File: config.mk
export PLATFORM = ihp-sg13g2
export DESIGN_NAME = ifetch
export DESIGN_NICKNAME = d
export VERILOG_FILES = /design/src/rtl/forth_pkg.sv /design/src/rtl/ifetch_rstack.sv /design/src/rtl/ifetch.sv
export SDC_FILE = /design/constraint.sdc
export NUM_CORES = 1
export LEC_CHECK = 0
export ABC_CLOCK_PERIOD_IN_PS = 2700
export BUFFER_PORTS_ARGS = -buffer_cell sg13g2_buf_2
export CORE_MARGIN = 24
export CORE_UTILIZATION = 40
export CTS_CLUSTER_SIZE = 4
export DETAILED_ROUTE_END_ITERATION = 6
export PLACE_DENSITY = 0.61
export SYNTH_ARGS = -nofsm -noshare
export SYNTH_HDL_FRONTEND = slang
export SYNTH_SLANG_ARGS = --single-unit
File: constraint.sdc
create_clock -name clk -period 2.7 [get_ports clk]
set_input_delay 0 -clock clk [delete_from_list [all_inputs] [get_ports clk]]
set_output_delay 0 -clock clk [all_outputs]
set_load 0.01 [all_outputs]
File: src/rtl/forth_pkg.sv
// -----------------------------------------------------------------------------
// forth_pkg -- shared definitions for the Forth core front end.
//   WORD_W    : machine word width (bits)
//   CODE_BASE : start of code space
//   DICT_BASE : start of dictionary space
//   fetch_state_t : instruction-fetch FSM state encoding
//   pc_incr   : sequential next-fetch address (wraps modulo 2^16)
// -----------------------------------------------------------------------------
package forth_pkg;

    localparam int                 WORD_W    = 16;
    localparam logic [WORD_W-1:0]  CODE_BASE = 16'h0000;
    localparam logic [WORD_W-1:0]  DICT_BASE = 16'h1000;

    typedef enum logic [1:0] {
        ST_BOOT  = 2'd0,
        ST_RUN   = 2'd1,
        ST_FAULT = 2'd2
    } fetch_state_t;

    // Instructions are one 16-bit word, so the next sequential fetch is +2 bytes.
    function automatic logic [WORD_W-1:0] pc_incr(input logic [WORD_W-1:0] addr);
        return addr + 16'd2;
    endfunction

endpackage

File: src/rtl/ifetch_rstack.sv
// -----------------------------------------------------------------------------
// ifetch_rstack -- LIFO return-address stack for the fetch unit.
// Parameters:
//   RS_DEPTH : number of entries (power of two, 2..16)
// Ports:
//   clk, reset   : clock, asynchronous active-high reset (clears depth only)
//   push, pop    : push push_data / discard top (caller never asserts both)
//   push_data    : return address to store
//   top          : most recently pushed entry (don't-care when empty)
//   full, empty  : occupancy flags
// -----------------------------------------------------------------------------
module ifetch_rstack
    import forth_pkg::*;
#(
    parameter int RS_DEPTH = 8
) (
    input  logic              clk,
    input  logic              reset,
    input  logic              push,
    input  logic              pop,
    input  logic [WORD_W-1:0] push_data,
    output logic [WORD_W-1:0] top,
    output logic              full,
    output logic              empty
);

    localparam int PTR_W = $clog2(RS_DEPTH);
    localparam int CNT_W = $clog2(RS_DEPTH + 1);

    logic [CNT_W-1:0]  depth_r;
    logic [WORD_W-1:0] mem_r [RS_DEPTH];

    assign full  = (depth_r == CNT_W'(RS_DEPTH));
    assign empty = (depth_r == {CNT_W{1'b0}});
    // Top lives one slot below the depth count; the wrap when empty is harmless.
    assign top   = mem_r[PTR_W'(depth_r - CNT_W'(1))];

    // Depth counter: the only stack state that needs a reset.
    always_ff @(posedge clk or posedge reset) begin
        if (reset) begin
            depth_r <= {CNT_W{1'b0}};
        end else if (push && !full) begin
            depth_r <= depth_r + CNT_W'(1);
        end else if (pop && !empty) begin
            depth_r <= depth_r - CNT_W'(1);
        end else begin
            depth_r <= depth_r;
        end
    end

    // Storage write: no reset, stale entries above depth are never read as valid.
    always_ff @(posedge clk) begin
        if (push && !full) begin
            mem_r[PTR_W'(depth_r)] <= push_data;
        end
    end

endmodule

File: src/rtl/ifetch.sv
// -----------------------------------------------------------------------------
// ifetch -- instruction fetch unit with return-address stack.
// Parameters:
//   RS_DEPTH : return-stack entries (power of two, 2..16)
//   RESET_PC : first fetch address after reset
// Ports:
//   clk, reset          : clock, asynchronous active-high reset
//   pc / instr          : memory address out, same-cycle instruction word in
//   ir, ir_pc, ir_valid : fetched instruction, its address, live flag
//   ir_ready            : decode consumes ir this cycle
//   redirect, call, ret : control flow (priority ret > call > redirect),
//                         honoured only while ir is valid and consumed
//   redirect_pc         : target for redirect/call
//   rs_overflow         : sticky, call with stack full
//   rs_underflow        : sticky, ret with stack empty
//   misalign            : sticky, odd redirect/call target
// Configuration:
//   IFETCH_ALIGN_CHECK_EN defined  -> odd targets fault and set misalign.
//   IFETCH_ALIGN_CHECK_EN undefined -> bit 0 of the target is cleared,
//                                      misalign never sets.
// Any fault parks the unit in FAULT until reset.
// -----------------------------------------------------------------------------
module ifetch
    import forth_pkg::*;
#(
    parameter int          RS_DEPTH = 8,
    parameter logic [15:0] RESET_PC = 16'h0000
) (
    input  logic        clk,
    input  logic        reset,
    output logic [15:0] pc,
    input  logic [15:0] instr,
    output logic [15:0] ir,
    output logic [15:0] ir_pc,
    output logic        ir_valid,
    input  logic        ir_ready,
    input  logic        redirect,
    input  logic        call,
    input  logic        ret,
    input  logic [15:0] redirect_pc,
    output logic        rs_overflow,
    output logic        rs_underflow,
    output logic        misalign
);

    fetch_state_t      state_r, state_nxt_s;
    logic [WORD_W-1:0] pc_r, pc_nxt_s;
    logic [WORD_W-1:0] ir_r, ir_nxt_s;
    logic [WORD_W-1:0] ir_pc_r, ir_pc_nxt_s;
    logic              ir_valid_r, ir_valid_nxt_s;
    logic              ovf_r, ovf_nxt_s;
    logic              unf_r, unf_nxt_s;
    logic              mis_r, mis_nxt_s;

    logic              push_s, pop_s;
    logic [WORD_W-1:0] rs_top_s;
    logic              rs_full_s, rs_empty_s;
    logic [WORD_W-1:0] target_s;
    logic              target_odd_s;

`ifdef IFETCH_ALIGN_CHECK_EN
    assign target_s     = redirect_pc;
    assign target_odd_s = redirect_pc[0];
`else
    assign target_s     = redirect_pc & 16'hFFFE;
    assign target_odd_s = 1'b0;
`endif

    ifetch_rstack #(
        .RS_DEPTH (RS_DEPTH)
    ) u_rstack (
        .clk       (clk),
        .reset     (reset),
        .push      (push_s),
        .pop       (pop_s),
        .push_data (pc_incr(ir_pc_r)),
        .top       (rs_top_s),
        .full      (rs_full_s),
        .empty     (rs_empty_s)
    );

    // Next-state and datapath decisions for the fetch FSM.
    always_comb begin
        state_nxt_s    = state_r;
        pc_nxt_s       = pc_r;
        ir_nxt_s       = ir_r;
        ir_pc_nxt_s    = ir_pc_r;
        ir_valid_nxt_s = ir_valid_r;
        ovf_nxt_s      = ovf_r;
        unf_nxt_s      = unf_r;
        mis_nxt_s      = mis_r;
        push_s         = 1'b0;
        pop_s          = 1'b0;

        case (state_r)
            ST_BOOT: begin
                pc_nxt_s       = RESET_PC;
                ir_valid_nxt_s = 1'b0;
                state_nxt_s    = ST_RUN;
            end
            ST_RUN: begin
                if (ir_valid_r && ir_ready) begin
                    // Controls belong to the instruction being consumed now.
                    if (ret) begin
                        ir_valid_nxt_s = 1'b0;
                        if (rs_empty_s) begin
                            unf_nxt_s   = 1'b1;
                            state_nxt_s = ST_FAULT;
                        end else begin
                            pop_s    = 1'b1;
                            pc_nxt_s = rs_top_s;
                        end
                    end else if (call) begin
                        ir_valid_nxt_s = 1'b0;
                        if (rs_full_s) begin
                            ovf_nxt_s   = 1'b1;
                            state_nxt_s = ST_FAULT;
                        end else if (target_odd_s) begin
                            mis_nxt_s   = 1'b1;
                            state_nxt_s = ST_FAULT;
                        end else begin
                            push_s   = 1'b1;
                            pc_nxt_s = target_s;
                        end
                    end else if (redirect) begin
                        ir_valid_nxt_s = 1'b0;
                        if (target_odd_s) begin
                            mis_nxt_s   = 1'b1;
                            state_nxt_s = ST_FAULT;
                        end else begin
                            pc_nxt_s = target_s;
                        end
                    end else begin
                        ir_nxt_s       = instr;
                        ir_pc_nxt_s    = pc_r;
                        ir_valid_nxt_s = 1'b1;
                        pc_nxt_s       = pc_incr(pc_r);
                    end
                end else if (!ir_valid_r) begin
                    ir_nxt_s       = instr;
                    ir_pc_nxt_s    = pc_r;
                    ir_valid_nxt_s = 1'b1;
                    pc_nxt_s       = pc_incr(pc_r);
                end else begin
                    // Decode stalled: everything holds.
                    ir_valid_nxt_s = ir_valid_r;
                end
            end
            ST_FAULT: begin
                ir_valid_nxt_s = 1'b0;
            end
            default: begin
                // Unreachable encoding: park safely.
                ir_valid_nxt_s = 1'b0;
                state_nxt_s    = ST_FAULT;
            end
        endcase
    end

    // State and output registers.
    always_ff @(posedge clk or posedge reset) begin
        if (reset) begin
            state_r    <= ST_BOOT;
            pc_r       <= RESET_PC;
            ir_r       <= 16'h0000;
            ir_pc_r    <= 16'h0000;
            ir_valid_r <= 1'b0;
            ovf_r      <= 1'b0;
            unf_r      <= 1'b0;
            mis_r      <= 1'b0;
        end else begin
            state_r    <= state_nxt_s;
            pc_r       <= pc_nxt_s;
            ir_r       <= ir_nxt_s;
            ir_pc_r    <= ir_pc_nxt_s;
            ir_valid_r <= ir_valid_nxt_s;
            ovf_r      <= ovf_nxt_s;
            unf_r      <= unf_nxt_s;
            mis_r      <= mis_nxt_s;
        end
    end

    assign pc           = pc_r;
    assign ir           = ir_r;
    assign ir_pc        = ir_pc_r;
    assign ir_valid     = ir_valid_r;
    assign rs_overflow  = ovf_r;
    assign rs_underflow = unf_r;
    assign misalign     = mis_r;

endmodule

==> reports/metrics.csv, run 1 <==
metric;value;unit
setup_violations;0;
critical_path_depth;8;
clk_pin_slew;0.03;ns
ys_ff_latch;185;
clock_skew;0.0176;ns
overflow;0;
path_buf_inv;2;
cpMaxStageDelayCell;nand4_1;
drt_iter0_drc;303;
nNetsFinal;1194;
netlist_area;16400;sq um
fin_crit_sh;77.9;%
place_congestion;0.530;
start_util;41.3;%
wl;32900;um
drv_fanout;1;
io_pins;90;
vias;6989;
synth_area_leaders;dfrbpq_1 (55%), mux4_1 (7.2%), mux2_1 (5.7%);
reg2reg_depth;8;
cts_root_buf;buf_8;
port_buffers;87;
critical_path_arrival;2.33;ns
rsz0062_at_grt;no;
required;2.93;ns
synth_ff_type;dfrbpq_1;
antenna_left;0;
dieWidth;251;um
yosysWarnings;1;
pre_cts_ws;0.645;ns
yosysMostFrequentCell;dfrbpq_1;
die_h;251;um
fin_cells;1161;
final_layout_size_suffix_gt1_share;12.5;%
post-route-util;50.5;%
cts.sinks;185;
hold_path_depth;4;
grt_pass1_wl;50400;um
fin_hold_ws;0.0398;ns
dieArea;62900;sq um
busiest_layer;Metal2;
clockBufferDepth;3;
yosysSeqAreaShare;55.1;%
coreArea;39800;sq um
yosys-top-cells-count;dfrbpq_1 (185), nand2_1 (104), o21ai_1 (102);
crit_path_max_incr_delay;0.43;ns
metal2Wirelength;16600;um
critPathTopFamily;simple AND/OR/NAND/NOR gates;
synth_top_cell_by_area;dfrbpq_1;
dr_wl_metal3;15600;um
antenna_cells;0;
crit_fanout;8;
power_density;530;nW/um^2
hpwl;24800;um
fp-row-count;52;
viasPerCell;6.02;
final_cell_area;20100;sq um
finalCriticalPeriod;2.10;ns
ys_types;38;
cts_tree;done;
area_delta_synth_final;22.3;%
power;10.7;mW
wl_per_cell;28.3;um
syn_inst;857;
failed_checks;max-fanout violations;
worst_slew_pin_slew;0.672;ns
tns;0;ns
status;finished with violations;
fmax;476;MHz
worstSetupEndpointType;flop;
fillers;2190;
taps;0;
leakagePower;1360;nW
grt_pass1_vias;7287;
use_metal3;11.7;%
h-tree-depth;5;
drc;0;
dpl-instance-area;18000;sq um
use_metal4;0;%
clk_latency;0.38;ns
cts-buffers-inserted;49;
hold_viol_final;0;
min_path_type;input pin to flop;
maxSlewHeadroom;73.2;%
antenna_found_initial;0;
drtPass1Iterations;4;
grt_max_degree;17;
ir_drop;7.03;mV
crit_path_cell_trace;and2_1 > nand4_1 > nor2_2 > and2_1 > buf_1 > buf_1 > nor2_1 > a21oi_1;
maxCapViolCount;0;
wl_metal4;685;um
grt_usage;6.93;%
gr-usage-metal2;16.5;%
placed_cells;1073;
slew_viol_final;0;
start_kind;flop;
syn_avg_cell_area;19.2;sq um
path_class;flop to flop;
setup_ws;0.598;ns
yosys.area.top_type_share;55.1;%
[final timing paths]
check / slack [ns] / start / end
max: 0.60 / ir_valid / u_rstack.mem_r[0][14]
min: 0.04 / ir_ready / pc[12]
max reg2reg: 0.60 / ir_valid / u_rstack.mem_r[0][14]
min reg2reg: 0.28 / rs_overflow / rs_overflow
max in group asynchronous: 1.59 / reset / ir_pc[4]
min in group asynchronous: 0.37 / reset / ir[12]
[report_power, final]
group	switching [mW]	internal, mW
Sequential	0.418	4.96
Combinational	1.33	1.32
Clock	0.856	1.77
Total	2.60	8.05
[kinds of logic (layout without fill, tap and decap cells)]
| family | Yosys count | count (layout) | share of synthesized area [%] |
|---|---|---|---|
| other cells | 2 | 129 | 0.0883 |
| flops | 185 | 185 | 55.1 |
| mux | 83 | 83 | 12.9 |
| simple gates | 267 | 267 | 13.4 |
| compound gates | 208 | 208 | 12.0 |
| xor+xnor | 20 | 20 | 1.77 |
| buf+inv | 92 | 269 | 4.72 |
[cell type report]
class,count,area [sq um],share of cell area (%)
clock buffer,49,1500,7.48
clock inverter,7,38.1,0.189
inverter,14,76.2,0.379
multi-input combinational,578,6590,32.8
sequential,185,9060,45.1
tie,129,936,4.66
timing repair buffer,199,1900,9.46
[registers in the layout (all words and copies together), names as in the netlist]
| signal | flops |
|---|---|
| u_rstack.mem_r | 128 |
| ir_valid | 1 |
| ir | 16 |
| u_rstack.depth_r | 4 |
| state_r | 2 |
| rs_underflow | 1 |
| ir_pc | 16 |
| rs_overflow | 1 |
| pc | 16 |
[worst register-to-register path, stage by stage (launching register included)]
cell	delay, ns
dfrbpq_1	0.29
and2_1	0.16
nand4_1	0.43
nor2_2	0.25
and2_1	0.19
buf_1	0.25
buf_1	0.23
nor2_1	0.08
a21oi_1	0.09
[per-layer routing]
metal | vias up | part of all wire, %
Metal1 | 3663 | -
Metal2 | 3195 | 51
Metal5 | - | 0
Metal4 | 0 | 2.1
Metal3 | 131 | 47
[cells in the final DEF, fill, tap and decap left out, types with 21 or more instances in the layout]
| cell | instances |
|---|---|
| dfrbpq_1 | 185 |
| tiehi | 128 |
| nand2_1 | 104 |
| o21ai_1 | 102 |
| buf_2 | 88 |
| a21oi_1 | 80 |
| buf_1 | 78 |
| nor2_1 | 76 |
| mux2_1 | 52 |
| buf_8 | 33 |
| dlygate4sd3_1 | 32 |
| mux4_1 | 31 |
| inv_1 | 21 |
[repair_timing]
action,in CTS,in global routing
hold buffers,32,0
hold endpoints to repair,35,0
gates resized for setup,0,0
setup buffers,0,0
(Power assumes the default switching activity.)
==> run 2: changes to the inputs <==
Settings changed: ABC_CLOCK_PERIOD_IN_PS 2700 to 2000.
Clock period 2.7 ns to 2 ns, I/O delays scaled along.
==> run 2 against run 1 <==
The flow still finishes with violations (max-fanout violations). Combinational power is 37% higher. Cell count is 1.7% higher. Non-clock buffer count increased by 20. Global-route usage hardly changed. Utilization is 0.37 points higher. First-iteration DRC count decreased by 11%. Sequential cell count stayed put. Routed wire length hardly changed. Clock power is 35% higher. Critical path depth fell by 2. Sequential power rose by 35%. Clock skew fell by 0.0055 ns. Critical endpoint is now u_rstack.mem_r[0][13]. Largest power group unchanged. Highest routed layer is now Metal5.
==> reports/metrics.csv, run 2 (synthesis gave the netlist of run 1 again) <==
metric;value;unit;change
layout_common_cells;dfrbpq_1 (185), tiehi (128), nand2_1 (104), o21ai_1 (102), buf_2 (94);;was dfrbpq_1 (185), tiehi (128), nand2_1 (104), o21ai_1 (102), buf_2 (88)
final_layout_size_suffix_gt1_share;12.7;%;was 12.5%
worstSetupEndpointType;flop;;unchanged
cts_root_buf;buf_8;;unchanged
grt_pass1_vias;7193;;was 7287
clk_latency;0.37;ns;was 0.38 ns
hpwl;25000;um;was 24800 um
top_register;u_rstack.mem_r;;unchanged
ir_drop;10.4;mV;was 7.03 mV
drv_fanout;1;;unchanged
critical_path_arrival;1.91;ns;was 2.33 ns
start_util;41.3;%;unchanged
post-cts-setup-buffers;0;;unchanged
taps;0;;unchanged
dieArea;62900;sq um;unchanged
leakagePower;1350;nW;was 1360 nW
failed_checks;max-fanout violations;;unchanged
antenna_cells;0;;unchanged
p_seq_share;50.4;%;was 50.5%
finalCriticalPeriod;1.69;ns;was 2.10 ns
rsz0062_at_grt;no;;unchanged
fin_crit_sh;84.4;%;was 77.9%
power_density;711;nW/um^2;was 530 nW/um^2
dieWidth;251;um;unchanged
p_clk_share;24.5;%;was 24.6%
min_path_type;input pin to flop;;unchanged
grt_max_degree;17;;unchanged
grt_usage;6.89;%;was 6.93%
fmax;593;MHz;was 476 MHz
slew_viol_final;0;;unchanged
switchingPower;3.50;mW;was 2.60 mW
tns;0;ns;unchanged
clk_pin_slew;0.03;ns;about the same
area_delta_synth_final;23.2;%;was 22.3%
die_h;251;um;unchanged
combinationalPowerShare;25.1;%;was 24.9%
clock_skew;0.0121;ns;was 0.0176 ns
start_kind;flop;;unchanged
grt_pass1_wl;50000;um;was 50400 um
antenna_found_initial;0;;unchanged
status;finished with violations;;unchanged
worst_slew_pin_slew;0.468;ns;was 0.672 ns
place_congestion;0.527;;was 0.530
wl;32900;um;about the same
maxCapViolCount;0;;unchanged
nNetsFinal;1214;;was 1194
antenna_left;0;;unchanged
setup_violations;0;;unchanged
intPower;10.9;mW;was 8.05 mW
largest_register_ffs;128;;unchanged
drt_iter0_drc;269;;was 303
crit_fanout;8;;unchanged
h-tree-depth;5;;unchanged
cts_tree;done;;unchanged
viasPerCell;5.93;;was 6.02
cts-buffers-inserted;49;;unchanged
swShare;24.3;%;was 24.4%
cts.sinks;185;;unchanged
path_class;flop to flop;;unchanged
required;2.23;ns;was 2.93 ns
layout_commonest_cell;dfrbpq_1;;unchanged
clockBufferDepth;3;;unchanged
fp-row-count;52;;unchanged
port_buffers;87;;unchanged
fin_hold_ws;0.0468;ns;was 0.0398 ns
coreArea;39800;sq um;unchanged
wl_per_cell;27.9;um;was 28.3 um
overflow;0;;unchanged
vias;7000;;was 6989
maxSlewHeadroom;81.3;%;was 73.2%
drc;0;;unchanged
drtPass1Iterations;4;;unchanged
io_pins;90;;unchanged
hold_viol_final;0;;unchanged
## run 2: repair_timing
| action | in CTS | in global routing |
|---|---|---|
| hold endpoints to repair | 33 | 1 |
| hold buffers | 31 | 1 |
| resized for setup | 0 | 0 |
## run 2: metrics by stage
| step | cells | total power [mW] | setup slack, ns | util [%] | cell area, sq um |
|---|---|---|---|---|---|
| floorplan | 984 | 9.74 | 0.487 | - | 17400 |
| global placement | 1093 | 10.8 | 0.360 | 45.7 | 18200 |
| detailed placement | 1093 | 10.9 | 0.315 | 45.7 | 18200 |
| CTS | 1180 | 14.5 | 0.281 | 50.8 | 20200 |
| global route | 1181 | 15.1 | 0.162 | 50.9 | 20300 |
| finish | 1181 | 14.4 | 0.312 | 50.9 | 20300 |
## run 2: final cells by class
type	count	area [sq um]
clock buffer	49	1500
clock inverter	7	38.1
fill	2178	19600
inverter	14	76.2
multi-input combinational	578	6590
sequential	185	9060
tie	129	936
timing repair buffer	219	2050
## run 2: final timing paths
check | slack [ns] | depth (start not counted) | start | to
setup / recovery | 0.31 | 6 | ir_pc[2] | u_rstack.mem_r[0][13]
hold / removal | 0.05 | 5 | redirect | pc[6]
setup reg to reg | 0.31 | 6 | ir_pc[2] | u_rstack.mem_r[0][13]
hold reg to reg | 0.28 | 2 | u_rstack.mem_r[4][12] | u_rstack.mem_r[4][12]
max in group asynchronous | 1.12 | 5 | reset | ir_valid
min in group asynchronous | 0.30 | 3 | reset | ir_pc[10]
## run 2: per-layer routing
layer,up-vias,GRT usage [%],wire length [um]
Metal5,-,0,7
Metal1,3695,-,-
Metal3,102,11.7,15400
Metal4,2,0,705
Metal2,3201,16.3,16800
## run 2: worst max-delay path, stage by stage (launching register included)
cell and delay (ns):
dfrbpq_1 0.26, and4_1 0.27, and4_2 0.25, and2_2 0.14, nand4_1 0.13, xor2_1 0.34
a21oi_1 0.15
## run 2: power groups by stage
stage	registers, mW	logic [mW]	clock network, mW
6_report	7.25	3.62	3.53
5_1_grt	7.36	3.97	3.72
4_1_cts	7.26	3.65	3.57
3_5_place_dp	7.30	3.59	0
3_3_place_gp	7.27	3.56	0
2_1_floorplan	7.16	2.58	0
==> run 3: changes to the inputs <==
Settings changed: ABC_CLOCK_PERIOD_IN_PS 2000 to 1520, PLACE_DENSITY 0.61 to 0.63.
Clock period 2 ns to 1.52 ns, I/O delays scaled along.
==> run 3 against run 2 <==
The run still ends with max-fanout violations unresolved. Global-route usage rose by 0.21 points. Cell count rose by 3.6%. First-iteration DRC count rose by 23%. Highest routed layer is now Metal4. Fmax rose by 19%. Critical path depth rose by 3. Die area did not move. Hold slack got worse by 0.025 ns. Clock power rose by 33%. Total power rose by 34%. Non-clock buffer count rose by 43. Via count rose by 4.7%. Count of clock-buffer cells in the layout did not move.
==> reports/metrics.csv, run 3 (synthesis gave the netlist of run 1 again) <==
metric;value;unit;change
grt_max_degree;17;;unchanged
fmax;707;MHz;was 593 MHz
drc;0;;unchanged
port_buffers;87;;unchanged
tns;0;ns;unchanged
dieWidth;251;um;unchanged
antenna_found_initial;0;;unchanged
clk_pin_slew;0.03;ns;about the same
required;1.76;ns;was 2.23 ns
die_h;251;um;unchanged
slew_viol_final;0;;unchanged
layout_commonest_cell;dfrbpq_1;;unchanged
taps;0;;unchanged
vias;7331;;was 7000
io_pins;90;;unchanged
leakagePower;1330;nW;was 1350 nW
wl;34000;um;was 32900 um
clk_latency;0.38;ns;was 0.37 ns
cts.sinks;185;;unchanged
final_cell_area;20900;sq um;was 20300 sq um
start_kind;flop;;unchanged
wl_per_cell;27.8;um;was 27.9 um
status;finished with violations;;unchanged
coreArea;39800;sq um;unchanged
rsz0062_at_grt;yes;;was no
path_class;flop to flop;;unchanged
ir_drop;21.4;mV;was 10.4 mV
largest_register_ffs;128;;unchanged
crit_fanout;8;;unchanged
final_layout_size_suffix_gt1_share;15.9;%;was 12.7%
top_register;u_rstack.mem_r;;unchanged
drt_iter0_drc;331;;was 269
dpl-instance-area;18700;sq um;was 18200 sq um
clockBufferDepth;3;;unchanged
failed_checks;max-fanout violations;;unchanged
place_congestion;0.521;;was 0.527
cts_root_buf;buf_8;;unchanged
worst_slew_pin_slew;0.469;ns;was 0.468 ns
worstSetupEndpointType;flop;;unchanged
grt_pass1_vias;7525;;was 7193
maxCapViolCount;0;;unchanged
finalCriticalPeriod;1.41;ns;was 1.69 ns
cts-buffers-inserted;49;;unchanged
layout_common_cells;dfrbpq_1 (185), tiehi (128), buf_2 (112), o21ai_1 (102), nand2_1 (102);;was dfrbpq_1 (185), tiehi (128), nand2_1 (104), o21ai_1 (102), buf_2 (94)
power_density;925;nW/um^2;was 711 nW/um^2
grt_pass1_wl;52000;um;was 50000 um
antenna_cells;0;;unchanged
antenna_left;0;;unchanged
maxSlewHeadroom;81.3;%;about the same
cts_tree;done;;unchanged
grt_usage;7.10;%;was 6.89%
hpwl;25700;um;was 25000 um
h-tree-depth;5;;unchanged
nNetsFinal;1257;;was 1214
fin_cells;1224;;was 1181
viasPerCell;5.99;;was 5.93
drtPass1Iterations;4;;unchanged
critical_path_arrival;1.65;ns;was 1.91 ns
drv_fanout;1;;unchanged
fp-row-count;52;;unchanged
clock_skew;0.0129;ns;was 0.0121 ns
setup_violations;0;;unchanged
fin_crit_sh;93.1;%;was 84.4%
hold_viol_final;0;;unchanged
dieArea;62900;sq um;unchanged
min_path_type;input pin to flop;;unchanged
power;19.3;mW;was 14.4 mW
placed_cells;1130;;was 1093
overflow;0;;unchanged
area_delta_synth_final;26.9;%;was 23.2%
start_util;41.3;%;unchanged
## run 3: cell types whose count changed in the layout (fill, tap and decap cells not counted), sizes merged
cell / delta
buf: +43
## run 3: metrics by stage
stage / worst slack (ns) / util (%) / hold WS, ns
6_report: 0.105 / 52.4 / 0.0219
5_1_grt: -0.0173 / 52.4 / 0.0224
4_1_cts: 0.0388 / 52.2 / 0.00255
3_5_place_dp: 0.0203 / 47.0 / 0.191
3_3_place_gp: 0.0326 / 47.0 / 0.190
2_1_floorplan: 0.00703 / - / 0.129
## run 3: layout make-up
type | instances | area (sq um)
fillers | 2157 | 18900
flip-flops and latches | 185 | 9060
multi-input cells | 578 | 6620
repair buffers | 262 | 2630
clock buffers | 49 | 1500
tie cells | 129 | 936
inverters | 14 | 76.2
clock inverters | 7 | 38.1
## run 3: worst paths after layout
check | startpoint | endpoint | slack [ns] | cells after the start
setup / recovery | state_r[0] | u_rstack.mem_r[6][2] | 0.11 | 9
hold / removal | ir_ready | pc[12] | 0.02 | 4
setup reg to reg | state_r[0] | u_rstack.mem_r[6][2] | 0.11 | 9
hold reg to reg | u_rstack.mem_r[5][1] | u_rstack.mem_r[5][1] | 0.28 | 2
max in group asynchronous | reset | rs_overflow | 0.74 | 5
min in group asynchronous | reset | pc[10] | 0.32 | 3
## run 3: repair_timing
item	4_1_cts	5_1_grt
setup endpoints to repair	3	66
setup buffers	1	5
hold buffers	32	0
resized for setup	0	12
endpoints found under the hold margin	33	0
## run 3: power breakdown
part / internal, mW / total (mW) / switching (mW)
registers: 8.81 / 9.50 / 0.690
logic: 2.60 / 5.11 / 2.51
clock network: 3.14 / 4.70 / 1.57
## run 3: per-layer routing
metal / wire length, um / vias to the layer above / track usage (%)
Metal4: 749 / 0 / 0.104
Metal1: - / 3790 / -
Metal3: 15900 / 124 / 11.9
Metal2: 17400 / 3417 / 16.9
Metal5: 0 / - / 0
## run 3: critical path: stages (launching register included)
cell and delay (ns):
dfrbpq_1 0.19, nor2b_2 0.14, nand4_1 0.14, buf_2 0.15
nor2_2 0.11, buf_2 0.11, nand2_2 0.14, buf_2 0.17
nand2_1 0.06, o21ai_1 0.05
